### src/rtl/frame_wr_sched.sv
// Frame write scheduler: merges luma/chroma decoder writes into one FIFO, drains it over a
// req/ack memory port, and pulses frame_done once every write of a frame has been retired.
module frame_wr_sched #(
    parameter int                DEPTH       = 16,
    parameter int                ADDR_W      = 21,
    parameter logic [ADDR_W-1:0] CHROMA_BASE = 21'h100000
) (
    input  logic                   clk,
    input  logic                   reset_n,
    input  logic                   li_we_luma,
    input  logic                   li_we_chroma,
    input  logic [19:0]            li_addr_luma,
    input  logic [18:0]            li_addr_chroma,
    input  logic [31:0]            li_data,
    input  logic                   li_lastMB_DF,
    input  logic [15:0]            li_POC,
    output logic                   mo_req,
    output logic [ADDR_W-1:0]      mo_addr,
    output logic [31:0]            mo_data,
    input  logic                   mi_ack,
    output logic [$clog2(DEPTH):0] fifo_level,
    output logic                   frame_done,
    output logic [15:0]            frame_POC,
    output logic                   busy,
    output logic [2:0]             err
);

    localparam int PTR_W = $clog2(DEPTH);
    localparam int LVL_W = PTR_W + 1;

    typedef enum logic {S_RUN, S_DRAIN} state_t;

    logic [ADDR_W-1:0] r_mem_addr [DEPTH];
    logic [31:0]       r_mem_data [DEPTH];
    logic [PTR_W-1:0]  r_wr_ptr, r_rd_ptr;
    logic [LVL_W-1:0]  r_level, r_cnt;
    logic [15:0]       r_pend, r_poc;
    logic              r_done, r_lastmb_d;
    logic [2:0]        r_err;
    state_t            r_state;

    logic              w_push_req, w_push, w_pop, w_full, w_rise, w_collide, w_overflow;
    logic [ADDR_W-1:0] w_push_addr;
    logic [LVL_W-1:0]  w_start_cnt, w_cnt_nxt;
    logic [15:0]       w_pend_nxt, w_poc_nxt;
    logic              w_done_nxt, w_frame_err;
    state_t            w_state_nxt;

    // Luma wins a collision; chroma lands in the upper region of the unified map.
    assign w_push_req  = li_we_luma | li_we_chroma;
    assign w_push_addr = li_we_luma ? ADDR_W'(li_addr_luma)
                                    : CHROMA_BASE + ADDR_W'(li_addr_chroma);
    assign w_full      = (r_level == LVL_W'(DEPTH));
    assign w_pop       = (r_level != '0) && mi_ack;
    assign w_push      = w_push_req && (!w_full || w_pop);
    assign w_collide   = li_we_luma && li_we_chroma;
    assign w_overflow  = w_push_req && !w_push;
    assign w_rise      = li_lastMB_DF && !r_lastmb_d;

    always_ff @(posedge clk) begin
        if (w_push) begin
            r_mem_addr[r_wr_ptr] <= w_push_addr;
            r_mem_data[r_wr_ptr] <= li_data;
        end
    end

    always_ff @(posedge clk or negedge reset_n) begin
        if (!reset_n) begin
            r_wr_ptr   <= '0;
            r_rd_ptr   <= '0;
            r_level    <= '0;
            r_lastmb_d <= 1'b0;
            r_err      <= '0;
        end else begin
            if (w_push) r_wr_ptr <= r_wr_ptr + 1'b1;
            if (w_pop)  r_rd_ptr <= r_rd_ptr + 1'b1;
            r_level    <= r_level + LVL_W'(w_push) - LVL_W'(w_pop);
            r_lastmb_d <= li_lastMB_DF;
            r_err      <= r_err | {w_frame_err, w_collide, w_overflow};
        end
    end

    // Frame tracking: snapshot the words belonging to this frame, count them out.
    always_comb begin
        w_state_nxt = r_state;
        w_cnt_nxt   = r_cnt;
        w_pend_nxt  = r_pend;
        w_poc_nxt   = r_poc;
        w_done_nxt  = 1'b0;
        w_frame_err = 1'b0;
        w_start_cnt = r_level + LVL_W'(w_push) - LVL_W'(w_pop);
        case (r_state)
            S_RUN: begin
                if (w_rise) begin
                    w_pend_nxt = li_POC;
                    if (w_start_cnt == '0) begin
                        w_done_nxt = 1'b1;
                        w_poc_nxt  = li_POC;
                    end else begin
                        w_state_nxt = S_DRAIN;
                        w_cnt_nxt   = w_start_cnt;
                    end
                end
            end
            S_DRAIN: begin
                w_frame_err = w_rise;
                if (w_pop) begin
                    w_cnt_nxt = r_cnt - 1'b1;
                    if (r_cnt == LVL_W'(1)) begin
                        w_done_nxt  = 1'b1;
                        w_poc_nxt   = r_pend;
                        w_state_nxt = S_RUN;
                    end
                end
            end
            default: w_state_nxt = S_RUN;
        endcase
    end

    always_ff @(posedge clk or negedge reset_n) begin
        if (!reset_n) begin
            r_state <= S_RUN;
            r_cnt   <= '0;
            r_pend  <= '0;
            r_poc   <= '0;
            r_done  <= 1'b0;
        end else begin
            r_state <= w_state_nxt;
            r_cnt   <= w_cnt_nxt;
            r_pend  <= w_pend_nxt;
            r_poc   <= w_poc_nxt;
            r_done  <= w_done_nxt;
        end
    end

    // Head entry is gated so the port reads zero whenever nothing is requested.
    assign mo_req     = (r_level != '0);
    assign mo_addr    = mo_req ? r_mem_addr[r_rd_ptr] : '0;
    assign mo_data    = mo_req ? r_mem_data[r_rd_ptr] : '0;
    assign fifo_level = r_level;
    assign frame_done = r_done;
    assign frame_POC  = r_poc;
    assign busy       = mo_req || (r_state == S_DRAIN);
    assign err        = r_err;

endmodule

### config.mk
export PLATFORM = ihp-sg13g2
export DESIGN_NAME = frame_wr_sched
export DESIGN_NICKNAME = d
export VERILOG_FILES = /design/src/rtl/frame_wr_sched.sv
export SDC_FILE = /design/constraint.sdc
export NUM_CORES = 1
export LEC_CHECK = 0
export ABC_AREA = 1
export BUFFER_PORTS_ARGS = -buffer_cell sg13g2_buf_4
export CORE_UTILIZATION = 49
export DETAILED_ROUTE_END_ITERATION = 12
export PLACE_DENSITY = 0.67
export SKIP_LAST_GASP = 1
export SLEW_MARGIN = 15
export SYNTH_ARGS = -nofsm -noshare
export SYNTH_HDL_FRONTEND = slang
export SYNTH_SLANG_ARGS = --single-unit
### constraint.sdc
create_clock -name clk -period 1.8 [get_ports clk]
set_input_delay 0.36 -clock clk [delete_from_list [all_inputs] [get_ports clk]]
set_output_delay 0.36 -clock clk [all_outputs]
set_load 0.1 [all_outputs]
== After elaboration in Yosys (flattened, before gate mapping) ==
Memories as Yosys holds them, arrays and structs flattened.
Cells that the tools add are included.
W data, S select, Z words.

* Flip-flop bits (word level): 56
* RAM bits: 848
* Word-level logic and storage cells: 68
* Memories: 2
* Input port bits: 93

* Mux-type cells: 25
* Bitwise logic cells: 3
* $add $sub $neg: 6
* Reductions and logical operators: 15
* Equal/unequal tests: 7

{| class="wikitable"
|+ Memories
! name !! words !! width !! rd ports !! clocked after Yosys merged registers in !! wr ports !! line !! source
|-
| r_mem_data || 16 || 32 || 1 || 0 || 1 || 34 || <nowiki>logic [31:0] r_mem_data [DEPTH];</nowiki>
|-
| r_mem_addr || 16 || 21 || 1 || 0 || 1 || 33 || <nowiki>logic [ADDR_W-1:0] r_mem_addr [DEPTH];</nowiki>
|}

{| class="wikitable"
|+ Operators by type and width
! operator !! number
|-
| $mux W16 || 4
|-
| $mux W21 || 2
|-
| $mux W32 || 1
|-
| $pmux W16 S2 || 1
|-
| $add A21 B19 Y21 const A || 1
|-
| $mux W5 || 3
|-
| $mux W1 || 11
|-
| $pmux W5 S2 || 1
|-
| $add A4 B1 Y4 const B || 2
|-
| $ne A2 B2 Y1 const B || 3
|-
| $add A5 B1 Y5 || 1
|-
| $eq A5 B1 Y1 const B || 1
|-
| $eq A5 B5 Y1 const B || 1
|-
| $logic_and A1 B1 Y1 || 5
|-
| $logic_not A5 Y1 || 1
|-
| $reduce_bool A5 Y1 || 1
|-
| $sub A5 B1 Y5 || 1
|-
| $sub A5 B1 Y5 const B || 1
|-
| $ne A2 B1 Y1 const B || 2
|-
| $pmux W1 S2 || 2
|-
| $reduce_and A4 Y1 || 1
|-
| $logic_not A1 Y1 || 3
|-
| $or A3 B3 Y3 || 1
|-
| $reduce_and A3 Y1 || 1
|-
| 4 further kinds || 5
|}

== Depth between registers and ports, before layout ==
Gate-level depths: netlist of run 1.

* Depth in word-level cells: 10
* Mapped depth: 20
* Depth with buffers taken out: 17

== Least setup slack after synthesis of run 1 ==
Ideal clock, no wire load.

* Path type: register to register
* Start point: register r_level[2], in the netlist fifo_level[2]
* End point: register r_poc[10], in the netlist frame_POC[10]
* Arrival: 1.992 ns
* Path slack: -0.313 ns
* Clock period less this slack: 2.113 ns
* Cell stages (with the launch flop): 20
* Data required time: 1.679 ns
* Path through: dfrbpq_1 -> buf_8 -> nor2_2 -> nand3_1 -> buf_4 -> nand3_1 -> buf_8 -> xnor2_1 -> nand2_2 -> nand2_2 -> inv_1 -> nand2_2 -> nor3_2 -> nand3_1 -> buf_4 -> nand2_2 -> buf_8 -> buf_16 -> nand2_2 -> nand2_1

* Word-level cells in the longest chain between the ends: 9
* Elaborated cells on any way between the ends: 12
* Classes of those cells: add/sub: 2; eq/ne: 3; reduce/logical: 7

{| class="wikitable"
|+ RTL lines
! what !! line !! source
|-
| start: declaration || 36 || <nowiki>logic [LVL_W-1:0] r_level, r_cnt;</nowiki>
|-
| start signal: assignment || 77 || <nowiki>r_level <= r_level + LVL_W'(w_push) - LVL_W'(w_pop);</nowiki>
|-
| $reduce_bool A5 Y1 (*) || -- ||
|-
| net mo_req || 17 || <nowiki>output logic mo_req,</nowiki>
|-
| $logic_and A1 B1 Y1 (*) || 54 || <nowiki>assign w_pop = (r_level != '0) && mi_ack;</nowiki>
|-
| $logic_or A1 B1 Y1 || 55 || <nowiki>assign w_push = w_push_req && (!w_full || w_pop);</nowiki>
|-
| $logic_and A1 B1 Y1 || 55 ||
|-
| $add A5 B1 Y5 || 91 || <nowiki>w_start_cnt = r_level + LVL_W'(w_push) - LVL_W'(w_pop);</nowiki>
|-
| $sub A5 B1 Y5 (*) || 91 ||
|-
| net w_start_cnt[1] || 44 || <nowiki>logic [LVL_W-1:0] w_start_cnt, w_cnt_nxt;</nowiki>
|-
| $logic_not A5 Y1 (*) || 96 || <nowiki>if (w_start_cnt == '0) begin</nowiki>
|-
| $ne A2 B2 Y1 (no source line) (*) || -- ||
|-
| $reduce_and A4 Y1 (no source line) (*) || -- ||
|-
| end signal: assignment || 131 || <nowiki>r_poc <= w_poc_nxt;</nowiki>
|-
| end: declaration || 37 || <nowiki>logic [15:0] r_pend, r_poc;</nowiki>
|}

The timed path passes the listed nets; every way through them passes the cells marked *.
A chain may end at the register's enable or synchronous reset.

== Worst setup path after layout of run 1 ==
* Start point: register r_rd_ptr[0]
* End point: output port mo_data[31]

* Word-level cells in the longest chain between the ends: 2

{| class="wikitable"
|+ RTL lines
! what !! line !! source
|-
| start: declaration || 35 || <nowiki>logic [PTR_W-1:0] r_wr_ptr, r_rd_ptr;</nowiki>
|-
| start signal: assignment || 76 || <nowiki>if (w_pop) r_rd_ptr <= r_rd_ptr + 1'b1;</nowiki>
|-
| $mem_v2 Z16 W32 || -- ||
|-
| $mux W32 || 139 || <nowiki>assign mo_data = mo_req ? r_mem_data[r_rd_ptr] : '0;</nowiki>
|-
| end: declaration || 19 || <nowiki>output logic [31:0] mo_data,</nowiki>
|}

No other way between the ends.

==> impl_metrics.csv, run 1 <==
group,metric,value,unit
status,status,"finished, violations left",
status,violations,"fanout limit, setup timing",
pwr,finalPower,0.1001,W
setup_path,critPathCaptureType,"primary output",
worst_hold_path,holdPathEnd,"err[1]$_DFF_PN0_",
detailed_routing,vias,35120,
sta,setup_viol,69,
floorplan,rows,104,
sta,setup_tns,-11.52,ns
pwr,ir_drop,25270,uV
setup_path,worstReg2RegStart,"fifo_level[0]$_DFF_PN0_",
cts,root_buffer,"buf_16",
place,placed_cells,5867,
worst_hold_path,hold_depth,2,
cells_and_area,drive_above_1_share,0.1650,
detailed_routing,wl_per_cell,27.96,microns
floorplan,die_w,431.2,microns
place,place_congestion,0.4775,
floorplan,die_area,185900,sq um
sta,skew,0.01320,ns
global_routing,grt_pass1_vias,35530,
setup_path,cp_num_buf_inv,5,
setup_path,max_stage_delay,0.22,ns
sta,fmax,478.5,MHz
cts,clock_latency,0.41,ns
sta,period_share,1.161,
setup_path,cp_slowest_cell,"dfrbpq_2",
worst_hold_path,holdCritPathClass,"input port to flop",
pwr,intPower,0.07031,W
floorplan,die_y,431.2,microns
detailed_routing,viasPerCell,5.770,
yosys,synth_area,76920,sq um
sta,setup_slack,-0.2898,ns
global_routing,grt_usage,0.1164,
pwr,p_leak,4131,nW
worst_hold_path,hp-start,"li_we_chroma",
setup_path,crit_chain,"buf_1 > nor2_2 > buf_8 > buf_1 > inv_4 > nor2b_2 > nor4_2 > nand3b_1 > a21oi_2 > buf_8",
floorplan,floorplan.tapcells,0,
pwr,pwr-share-comb,0.366,
global_routing,grt_pass1_wl,256800,microns
cts,cts_made_buffers,162,
cells_and_area,final_nets,6166,
global_routing,grt_max_degree,17,
sta,relSlewSlack,0.8468,
cells_and_area,antenna_cells,0,
place,dpl_worst_slack,-0.2423,ns
cts,tritoncts,"built",
setup_path,worstRegToRegCells,18,
yosys,ys_warn_count,1,
flow_run,drv_cap,0,
sta,hold_viol,0,
setup_path,start_kind,"flop",
detailed_routing,drc,0,
detailed_routing,drt_iter0_markers,1843,
cells_and_area,syn_to_final_growth,35.51,%
setup_path,crit_arrival,1.73,ns
detailed_routing,drtAntennaViolNets,0,
floorplan,num_io_pins,173,
cells_and_area,design_area,104200,sq um
cts,cts.path.max_buffers,4,
yosys,synth_flop_cell,"dfrbpq_1",
cts,clock_sinks,904,
place,dp_hpwl,125900,microns
global_routing,overflow,0,
place,dpl_cell_area,93570,sq um
setup_path,regToRegEndpoint,"frame_POC[9]$_DFFE_PN0P_",
cts,ctsHtreeMaxLevel,5,
yosys,syn-mean-instance-area,17.10,sq um
setup_path,crit_family,"buffers and inverters",
sta,fin_crit,2.090,ns
setup_path,r2r_slack,-0.05,ns
pwr,seqPwrFrac,0.426,
pwr,power.density,960.5,nW/um^2
yosys,ys_ff_latch,904,
sta,rsz0062_at_grt,"yes",
cells_and_area,finalNonFillerCells,6086,
place,numPortBuffers,172,
detailed_routing,dr.pass1.iters,5,
sta,slew_viol_final,0,
sta,worst_pin_slew,0.3842,ns
setup_path,required,1.44,ns
setup_path,critPathKind,"flop to primary output",
pwr,pwr-share-clk,0.208,
yosys,ys_types,33,
floorplan,initial_core_util,0.4947,
pwr,switchingPower,0.02980,W
cts,clk_pin_slew,0.03,ns
setup_path,path_max_fanout,8,
yosys,synth-seq-area-share,0.5757,
sta,drv_fanout,1,
global_routing,antenna_found_initial,0,
pwr,p_sw_frac,0.2977,
detailed_routing,wirelength,170200,microns
floorplan,core,155500,sq um
yosys,postSynthCellCount,4498,
synthesized netlist by cell type (2+ instances only):
| library cell | count | area share |
|---|---|---|
| nand2_2 | 22 | 0.0031 |
| xnor2_1 | 10 | 0.0019 |
| nor2b_1 | 8 | 0.00094 |
| nor3_1 | 3 | 0.00035 |
| nor2b_2 | 3 | 0.00050 |
| mux2_1 | 250 | 0.059 |
| nand2b_1 | 260 | 0.031 |
| nand4_1 | 2 | 0.00028 |
| a21oi_1 | 378 | 0.045 |
| nor2_1 | 127 | 0.012 |
| buf_2 | 80 | 0.0094 |
| nand3_1 | 461 | 0.054 |
| dfrbpq_1 | 904 | 0.58 |
| buf_1 | 336 | 0.032 |
| a221oi_1 | 5 | 0.00094 |
| buf_8 | 7 | 0.0021 |
| nand2_1 | 751 | 0.071 |
| nand3b_1 | 8 | 0.0013 |
| inv_1 | 154 | 0.011 |
| buf_4 | 6 | 0.0011 |
| a21o_1 | 7 | 0.0012 |
| nor2_2 | 4 | 0.00057 |
| a22oi_1 | 71 | 0.010 |
| o21ai_1 | 629 | 0.074 |
| nor4_1 | 4 | 0.00057 |
state kept, by name (all words and copies together), names as in the netlist, 4 cells and up:
register and cells:
r_pend 16, r_mem_addr 336, r_rd_ptr 4, frame_POC 16
r_mem_data 512, r_cnt 5, r_wr_ptr 4, fifo_level 5
routing by layer:
layer / wire length, microns / up-vias / global-route usage
Metal1: - / 18230 / -
Metal4: 4071 / 4 / 0.001523
Metal2: 90800 / 16200 / 0.2818
Metal3: 75250 / 683 / 0.1902
Metal5: 41 / - / 0
placed cells by master (no fill, tap or decap), types with 10 or more instances in the layout:
| cell | n |
|---|---|
| a21oi_1 | 308 |
| a21oi_2 | 71 |
| a22oi_1 | 71 |
| buf_1 | 311 |
| buf_16 | 253 |
| buf_2 | 131 |
| buf_4 | 226 |
| buf_8 | 249 |
| dfrbpq_1 | 896 |
| inv_1 | 148 |
| mux2_1 | 250 |
| nand2_1 | 731 |
| nand2_2 | 42 |
| nand2b_1 | 260 |
| nand3_1 | 461 |
| nor2_1 | 123 |
| o21ai_1 | 629 |
| tiehi | 848 |
| xnor2_1 | 10 |
worst max path at each step:
stage,start,to,depth (start not counted)
floorplan,fifo_level[2]$_DFF_PN0_,frame_POC[10]$_DFFE_PN0P_,18
global placement,li_we_luma,frame_POC[4]$_DFFE_PN0P_,17
detailed placement,r_rd_ptr[0]$_DFFE_PN0P_,mo_addr[14],11
CTS,r_rd_ptr[0]$_DFFE_PN0P_,mo_data[30],10
global route,r_rd_ptr[0]$_DFFE_PN0P_,mo_data[9],11
finish,r_rd_ptr[0]$_DFFE_PN0P_,mo_data[31],10
logic make-up (layout without fill, tap and decap cells):
kind of cell,after synthesis,in the layout,synth area share
xor gates and xnor gates,11,11,0.002076
and+or+nand+nor,1656,1656,0.1761
muxes,250,250,0.05897
buffers and inverters,585,1326,0.05600
AOI/OAI and AO/OA,1091,1091,0.1311
DFF,904,904,0.5757
other,1,848,0.00009435
power groups by stage:
stage                     registers, W  logic, W  clock network [W]
after floorplan                 0.0424    0.0201                  0
final                           0.0427    0.0366             0.0209
after global routing            0.0433    0.0394             0.0217
after detailed placement        0.0428    0.0327                  0
after CTS                       0.0427    0.0356             0.0209
after global placement          0.0426    0.0321                  0
repair_timing:
item                                    in CTS  in global routing
endpoints found under the hold margin        1                  0
endpoints found under the setup margin      63                153
hold buffers                                 1                  0
setup buffers                                8                 37
gates cloned                                 0                  0
pin swaps                                   70                109
resized for setup                          188                123
metrics by stage:
step / util / hold slack (ns)
floorplan: - / 0.2657
CTS: 0.6633 / 0.06287
finish: 0.6704 / 0.1533
detailed placement: 0.6018 / 0.2769
global placement: 0.6017 / 0.2728
global route: 0.6704 / 0.04846
cell type report:
cell class	instances	area, sq um
fillers	7114	51250
clock buffers	177	8029
flip-flops and latches	904	44300
repair buffers	994	16060
inverters	155	867.3
multi-input cells	3008	28820
tie cells	848	6154
Power figures use the tool's default switching activity.
==> run 2: changes to the inputs <==
CORE_UTILIZATION = 30   (was 49)
PLACE_DENSITY = 0.45   (was 0.67)
==> run 2 against run 1 <==
The run still ends with fanout limit, setup timing unresolved. Sequential power is essentially flat. Global-route usage shrank 3.5 points. Clock skew grew 0.011 ns. Hold slack lost 0.0047 ns. Highest routed layer is now Metal4.
==> impl_metrics.csv, run 2 (synthesis gave the netlist of run 1 again) <==
group,metric,value,unit
sta,hold_viol,0,
setup_path,critPathKind,"flop to primary output",
sta,period_share,1.132,
global_routing,grt_pass1_wl,275000,microns
detailed_routing,wirelength,187300,microns
floorplan,initial_core_util,0.3024,
global_routing,grt_max_degree,17,
flow_run,drv_cap,0,
setup_path,cp_slowest_cell,"dfrbpq_2",
setup_path,max_stage_delay,0.24,ns
detailed_routing,drc,0,
floorplan,rows,133,
cells_and_area,largest_reg_flops,512,
cells_and_area,antenna_cells,0,
setup_path,required,1.44,ns
sta,fmax,490.7,MHz
setup_path,cp_num_buf_inv,4,
detailed_routing,viasPerCell,5.587,
detailed_routing,drtAntennaViolNets,0,
sta,setup_viol,53,
place,dp_hpwl,138900,microns
sta,rsz0062_at_grt,"yes",
cells_and_area,final_nets,6198,
cts,clk_pin_slew,0.02,ns
sta,worst_pin_slew,0.4294,ns
cts,ctsHtreeMaxLevel,5,
sta,setup_slack,-0.2378,ns
cells_and_area,drive_above_1_share,0.1669,
global_routing,grt_pass1_vias,36050,
global_routing,antenna_found_initial,0,
pwr,p_leak,10110,nW
cells_and_area,design_area,105900,sq um
global_routing,grt_usage,0.08124,
worst_hold_path,holdCritPathClass,"input port to flop",
cts,tritoncts,"built",
cts,root_buffer,"buf_16",
pwr,ir_drop,32740,uV
cts,cts.path.max_buffers,4,
setup_path,crit_chain,"nor2_2 > buf_8 > buf_16 > buf_2 > a21oi_1 > nand3_1 > nand3_1 > a21oi_2 > buf_8",
floorplan,num_io_pins,173,
pwr,power.density,966.0,nW/um^2
cells_and_area,syn_to_final_growth,37.65,%
sta,relSlewSlack,0.8287,
place,dpl_worst_slack,-0.2950,ns
cts,cts_made_buffers,162,
cells_and_area,final_cell_mix,"dfrbpq_1, tiehi, nand2_1, o21ai_1, nand3_1",
cells_and_area,final_common_cell,"dfrbpq_1",
floorplan,die_y,541.4,microns
detailed_routing,dr.pass1.iters,4,
cells_and_area,regMostFlops,"r_mem_data",
floorplan,die_w,541.4,microns
sta,fin_crit,2.038,ns
floorplan,core,254300,sq um
floorplan,die_area,293100,sq um
place,dpl_cell_area,93450,sq um
sta,drv_fanout,1,
global_routing,overflow,0,
status,violations,"fanout limit, setup timing",
setup_path,crit_arrival,1.68,ns
sta,slew_viol_final,0,
sta,skew,0.02448,ns
place,place_congestion,0.4967,
detailed_routing,drt_iter0_markers,1392,
cts,clock_latency,0.43,ns
status,status,"finished, violations left",
place,numPortBuffers,172,
setup_path,start_kind,"flop",
floorplan,floorplan.tapcells,0,
setup_path,crit_family,"buffers and inverters",
detailed_routing,vias,34180,
cts,clock_sinks,904,
cells_and_area,reg_top3,"r_mem_data x512, r_mem_addr x336",
setup_path,path_max_fanout,7,
setup_path,critPathCaptureType,"primary output",
detailed_routing,wl_per_cell,30.61,microns
-- run 2: path summary, 6_finish.rpt --
path | start | to | slack (ns) | cells past startpoint
min in group asynchronous | reset_n | r_pend[15]$_DFFE_PN0P_ | 0.51 | 2
worst max-delay path | r_rd_ptr[0]$_DFFE_PN0P_ | mo_data[31] | -0.24 | 9
worst min register to register | r_mem_data[5][26]$_DFFE_PP_ | r_mem_data[5][26]$_DFFE_PP_ | 0.28 | 2
worst max register to register | fifo_level[2]$_DFF_PN0_ | frame_POC[10]$_DFFE_PN0P_ | 0.07 | 17
worst min-delay path | li_data[1] | r_mem_data[8][1]$_DFFE_PP_ | 0.15 | 3
max in group asynchronous | reset_n | frame_done$_DFF_PN0_ | 0.71 | 4
-- run 2: stage by stage --
step             util  total power, W  instances  TNS, ns  hold slack (ns)
6_report       0.4163          0.1023       6118   -9.810           0.1486
2_1_floorplan       -         0.06245       5345  -0.5145           0.2657
3_5_place_dp   0.3674         0.07628       5877  -120.63           0.2770
3_3_place_gp   0.3674         0.07607       5875  -107.88           0.2730
5_1_grt        0.4163          0.1073       6118   -24.32         0.005621
4_1_cts        0.4093          0.1016       6067   -16.61          0.02000
-- run 2: worst register-to-register path, stage by stage (launching register included) --
cell and delay, ns:
dfrbpq_2 0.19, nor2_2 0.12, buf_1 0.10, nand3_1 0.12, buf_1 0.11, nand2_2 0.05
nand2_2 0.08, a21oi_2 0.12, nand3_1 0.11, buf_1 0.09, nand3_1 0.04, nand2_2 0.06
nand3_1 0.05, buf_4 0.10, nand2_2 0.09, buf_8 0.11, nand2_2 0.03, nand2_1 0.06
-- run 2: report_power, final --
group	total, W	internal (W)	switching (W)
Clock	0.0212	0.0143	0.00691
Combinational	0.0386	0.0178	0.0208
Sequential	0.0425	0.0396	0.00291
Total	0.102	0.0717	0.0306
-- run 2: final cells by class --
class | instances | area (sq um)
clock buffers | 177 | 8029
tie cells | 848 | 6154
multi-input cells | 3008 | 28900
flip-flops and latches | 904 | 44300
fillers | 15390 | 148500
repair buffers | 1026 | 17640
inverters | 155 | 867.3
-- run 2: what timing repair did --
action | in CTS | in global routing
endpoints found under the hold margin | 8 | 17
endpoints found under the setup margin | 57 | 763
setup buffers | 6 | 38
gates resized for setup | 316 | 138
pin swaps | 105 | 136
hold buffers | 7 | 17
-- run 2: layer usage --
| layer | part of all wire | track usage | routed length, microns |
|---|---|---|---|
| Metal3 | 0.49 | 0.1454 | 91070 |
| Metal5 | 0 | 0 | 0 |
| Metal4 | 0.0083 | 0.00001406 | 1561 |
| Metal2 | 0.51 | 0.1819 | 94630 |
==> run 3: changes to the inputs <==
ABC_AREA = not set   (was 1)
CORE_MARGIN = 25   (was not set)
CORE_UTILIZATION = 60   (was 30)
PLACE_DENSITY = 0.8   (was 0.45)
==> run 3 against run 2 <==
First-iteration DRC count fell by 3.4%. Critical path depth down 2. Sequential share of layout area up 4.1 points. Flip-flop and latch count stayed put. The flow still finishes with violations (fanout limit, setup timing). Count of clock-buffer cells in the layout did not move.
==> impl_metrics.csv, run 3 <==
group,metric,value,unit
global_routing,antenna_found_initial,0,
floorplan,floorplan.tapcells,0,
pwr,p_leak,2700,nW
place,placed_cells,4167,
cells_and_area,regMostFlops,"r_mem_data",
yosys,muxShareOfSynthArea,0.2609,
sta,setup_viol,53,
yosys,ys_ff_latch,904,
cts,cts_made_buffers,162,
sta,drv_fanout,1,
detailed_routing,drc,0,
detailed_routing,wirelength,144300,microns
cells_and_area,finalNonFillerCells,4388,
sta,rsz0062_at_grt,"yes",
cells_and_area,drive_above_1_share,0.1595,
sta,skew,0.01206,ns
status,violations,"fanout limit, setup timing",
floorplan,initial_core_util,0.6067,
detailed_routing,vias,26640,
cells_and_area,final_common_cell,"dfrbpq_1",
detailed_routing,wl_per_cell,32.88,microns
place,numPortBuffers,172,
yosys,ys_types,37,
sta,fmax,500.1,MHz
sta,setup_slack,-0.1994,ns
yosys,synth-seq-area-share,0.5862,
cells_and_area,syn_to_final_growth,27.61,%
global_routing,grt_pass1_vias,28260,
cts,cts.path.max_buffers,4,
yosys,synth-xor-area-share,0.002113,
global_routing,grt_max_degree,17,
global_routing,overflow,0,
status,status,"finished, violations left",
sta,hold_viol,0,
worst_hold_path,holdCritPathClass,"input port to flop",
setup_path,r2r_slack,0.03,ns
cts,root_buffer,"buf_16",
yosys,synth_commonest_cells,"dfrbpq_1, mux2_1, nand2_1",
yosys,synth_compound_area_frac,0.04986,
sta,period_share,1.111,
setup_path,path_max_fanout,8,
yosys,synth_top_cell_area_share,0.5862,
sta,fin_crit,1.999,ns
cells_and_area,final_nets,4468,
yosys,yosysMostFrequentCell,"dfrbpq_1",
yosys,yosys.area_share.simple,0.05315,
setup_path,critPathKind,"flop to primary output",
floorplan,die_area,163900,sq um
yosys,synthTopCellsByArea,"dfrbpq_1, mux4_1, mux2_1",
cts,clock_sinks,904,
yosys,syn-mean-instance-area,25.13,sq um
yosys,synth_area,75550,sq um
yosys,postSynthCellCount,3006,
place,place_congestion,0.4999,
pwr,ir_drop,38360,uV
global_routing,grt_usage,0.1108,
cells_and_area,multi_input_area,27860,sq um
detailed_routing,drt_iter0_markers,1345,
cts,ctsHtreeMaxLevel,5,
yosys,ys_warn_count,1,
cells_and_area,reg_top3,"r_mem_data x512, r_mem_addr x336",
cells_and_area,area.sequential,44300,sq um
yosys,synth_largest_area_cell,"dfrbpq_1",
pwr,power.density,1043,nW/um^2
floorplan,rows,93,
cts,clock_latency,0.41,ns
floorplan,num_io_pins,173,
cells_and_area,final_core_util,0.7742,
setup_path,start_kind,"flop",
sta,relSlewSlack,0.8470,
global_routing,grt_pass1_wl,215000,microns
setup_path,required,1.44,ns
floorplan,die_y,404.8,microns
cts,clk_pin_slew,0.02,ns
place,dp_hpwl,100300,microns
yosys,synth_comb_area_leader,"multiplexers",
floorplan,die_w,404.8,microns
detailed_routing,viasPerCell,6.071,
detailed_routing,drtAntennaViolNets,0,
place,dpl_worst_slack,-0.07919,ns
setup_path,critPathCaptureType,"primary output",
sta,slew_viol_final,0,
yosys,synth_flop_cell,"dfrbpq_1",
setup_path,crit_arrival,1.64,ns
flow_run,drv_cap,0,
cells_and_area,antenna_cells,0,
cells_and_area,largest_reg_flops,512,
cts,tritoncts,"built",
cells_and_area,final.fill_count,4249,
sta,worst_pin_slew,0.3836,ns
cells_and_area,final_cell_mix,"dfrbpq_1, tiehi, mux2_1, nand2_1, o21ai_1",
floorplan,core,124500,sq um
sta,setup_tns,-7.600,ns
detailed_routing,dr.pass1.iters,5,
pwr,finalPower,0.1005,W
[run 3: power breakdown]
| part | total (W) | internal, W | switching, W |
|---|---|---|---|
| registers | 0.0439 | 0.0404 | 0.00348 |
| logic | 0.0359 | 0.0191 | 0.0167 |
| clock network | 0.0208 | 0.0143 | 0.00650 |
| total | 0.101 | 0.0738 | 0.0267 |
[run 3: critical path: stages (launching register included)]
cell and delay [ns]:
dfrbpq_2 0.21, buf_16 0.11, buf_16 0.09, buf_16 0.09
mux4_1 0.21, mux4_1 0.19, nor2b_2 0.18, buf_8 0.15
[run 3: per-stage QoR]
stage / area, sq um / hold WS, ns
detailed placement: 85850 / 0.2751
global placement: 85850 / 0.2704
global route: 96410 / 0.04106
CTS: 95650 / 0.05146
finish: 96410 / 0.1337
floorplan: 81900 / 0.2622
[run 3: area by class of cell]
| cell class | count | area share |
|---|---|---|
| Sequential cell | 904 | 0.4595 |
| Multi-Input combinational cell | 1718 | 0.2890 |
| Timing Repair Buffer | 700 | 0.1021 |
| Clock buffer | 177 | 0.08328 |
| Tie cell | 848 | 0.06384 |
| Inverter | 41 | 0.002352 |
[run 3: logic make-up after synthesis]
group | Yosys count
xor+xnor | 11
simple gates | 511
flops | 904
mux | 795
other cells | 1
buf+inv | 383
compound gates | 401
[run 3: worst paths after layout]
kind,from,end,cells past startpoint
max,r_rd_ptr[0]$_DFFE_PN0P_,mo_addr[0],7
min in group asynchronous,reset_n,r_pend[10]$_DFFE_PN0P_,2
max reg2reg,fifo_level[3]$_DFF_PN0_,frame_POC[7]$_DFFE_PN0P_,10
max in group asynchronous,reset_n,fifo_level[0]$_DFF_PN0_,3
min,li_POC[4],frame_POC[4]$_DFFE_PN0P_,3
min reg2reg,r_mem_addr[4][0]$_DFFE_PP_,r_mem_addr[4][0]$_DFFE_PP_,2
[run 3: what timing repair did]
action / in CTS / in global routing
pin swaps: 1 / 6
endpoints found under the hold margin: 1 / 0
setup endpoints to repair: 55 / 613
hold buffers: 1 / 0
resized for setup: 147 / 89
setup buffers: 22 / 23
[run 3: routing by layer]
metal   up-vias  wire length (microns)  GRT usage  share of wire
Metal3      505                  60900     0.1714           0.42
Metal2    12450                  79940     0.2807           0.55
Metal4       11                   3409   0.001703          0.024
Metal1    13680                      -          -              -
Metal5        -                     38          0        0.00026
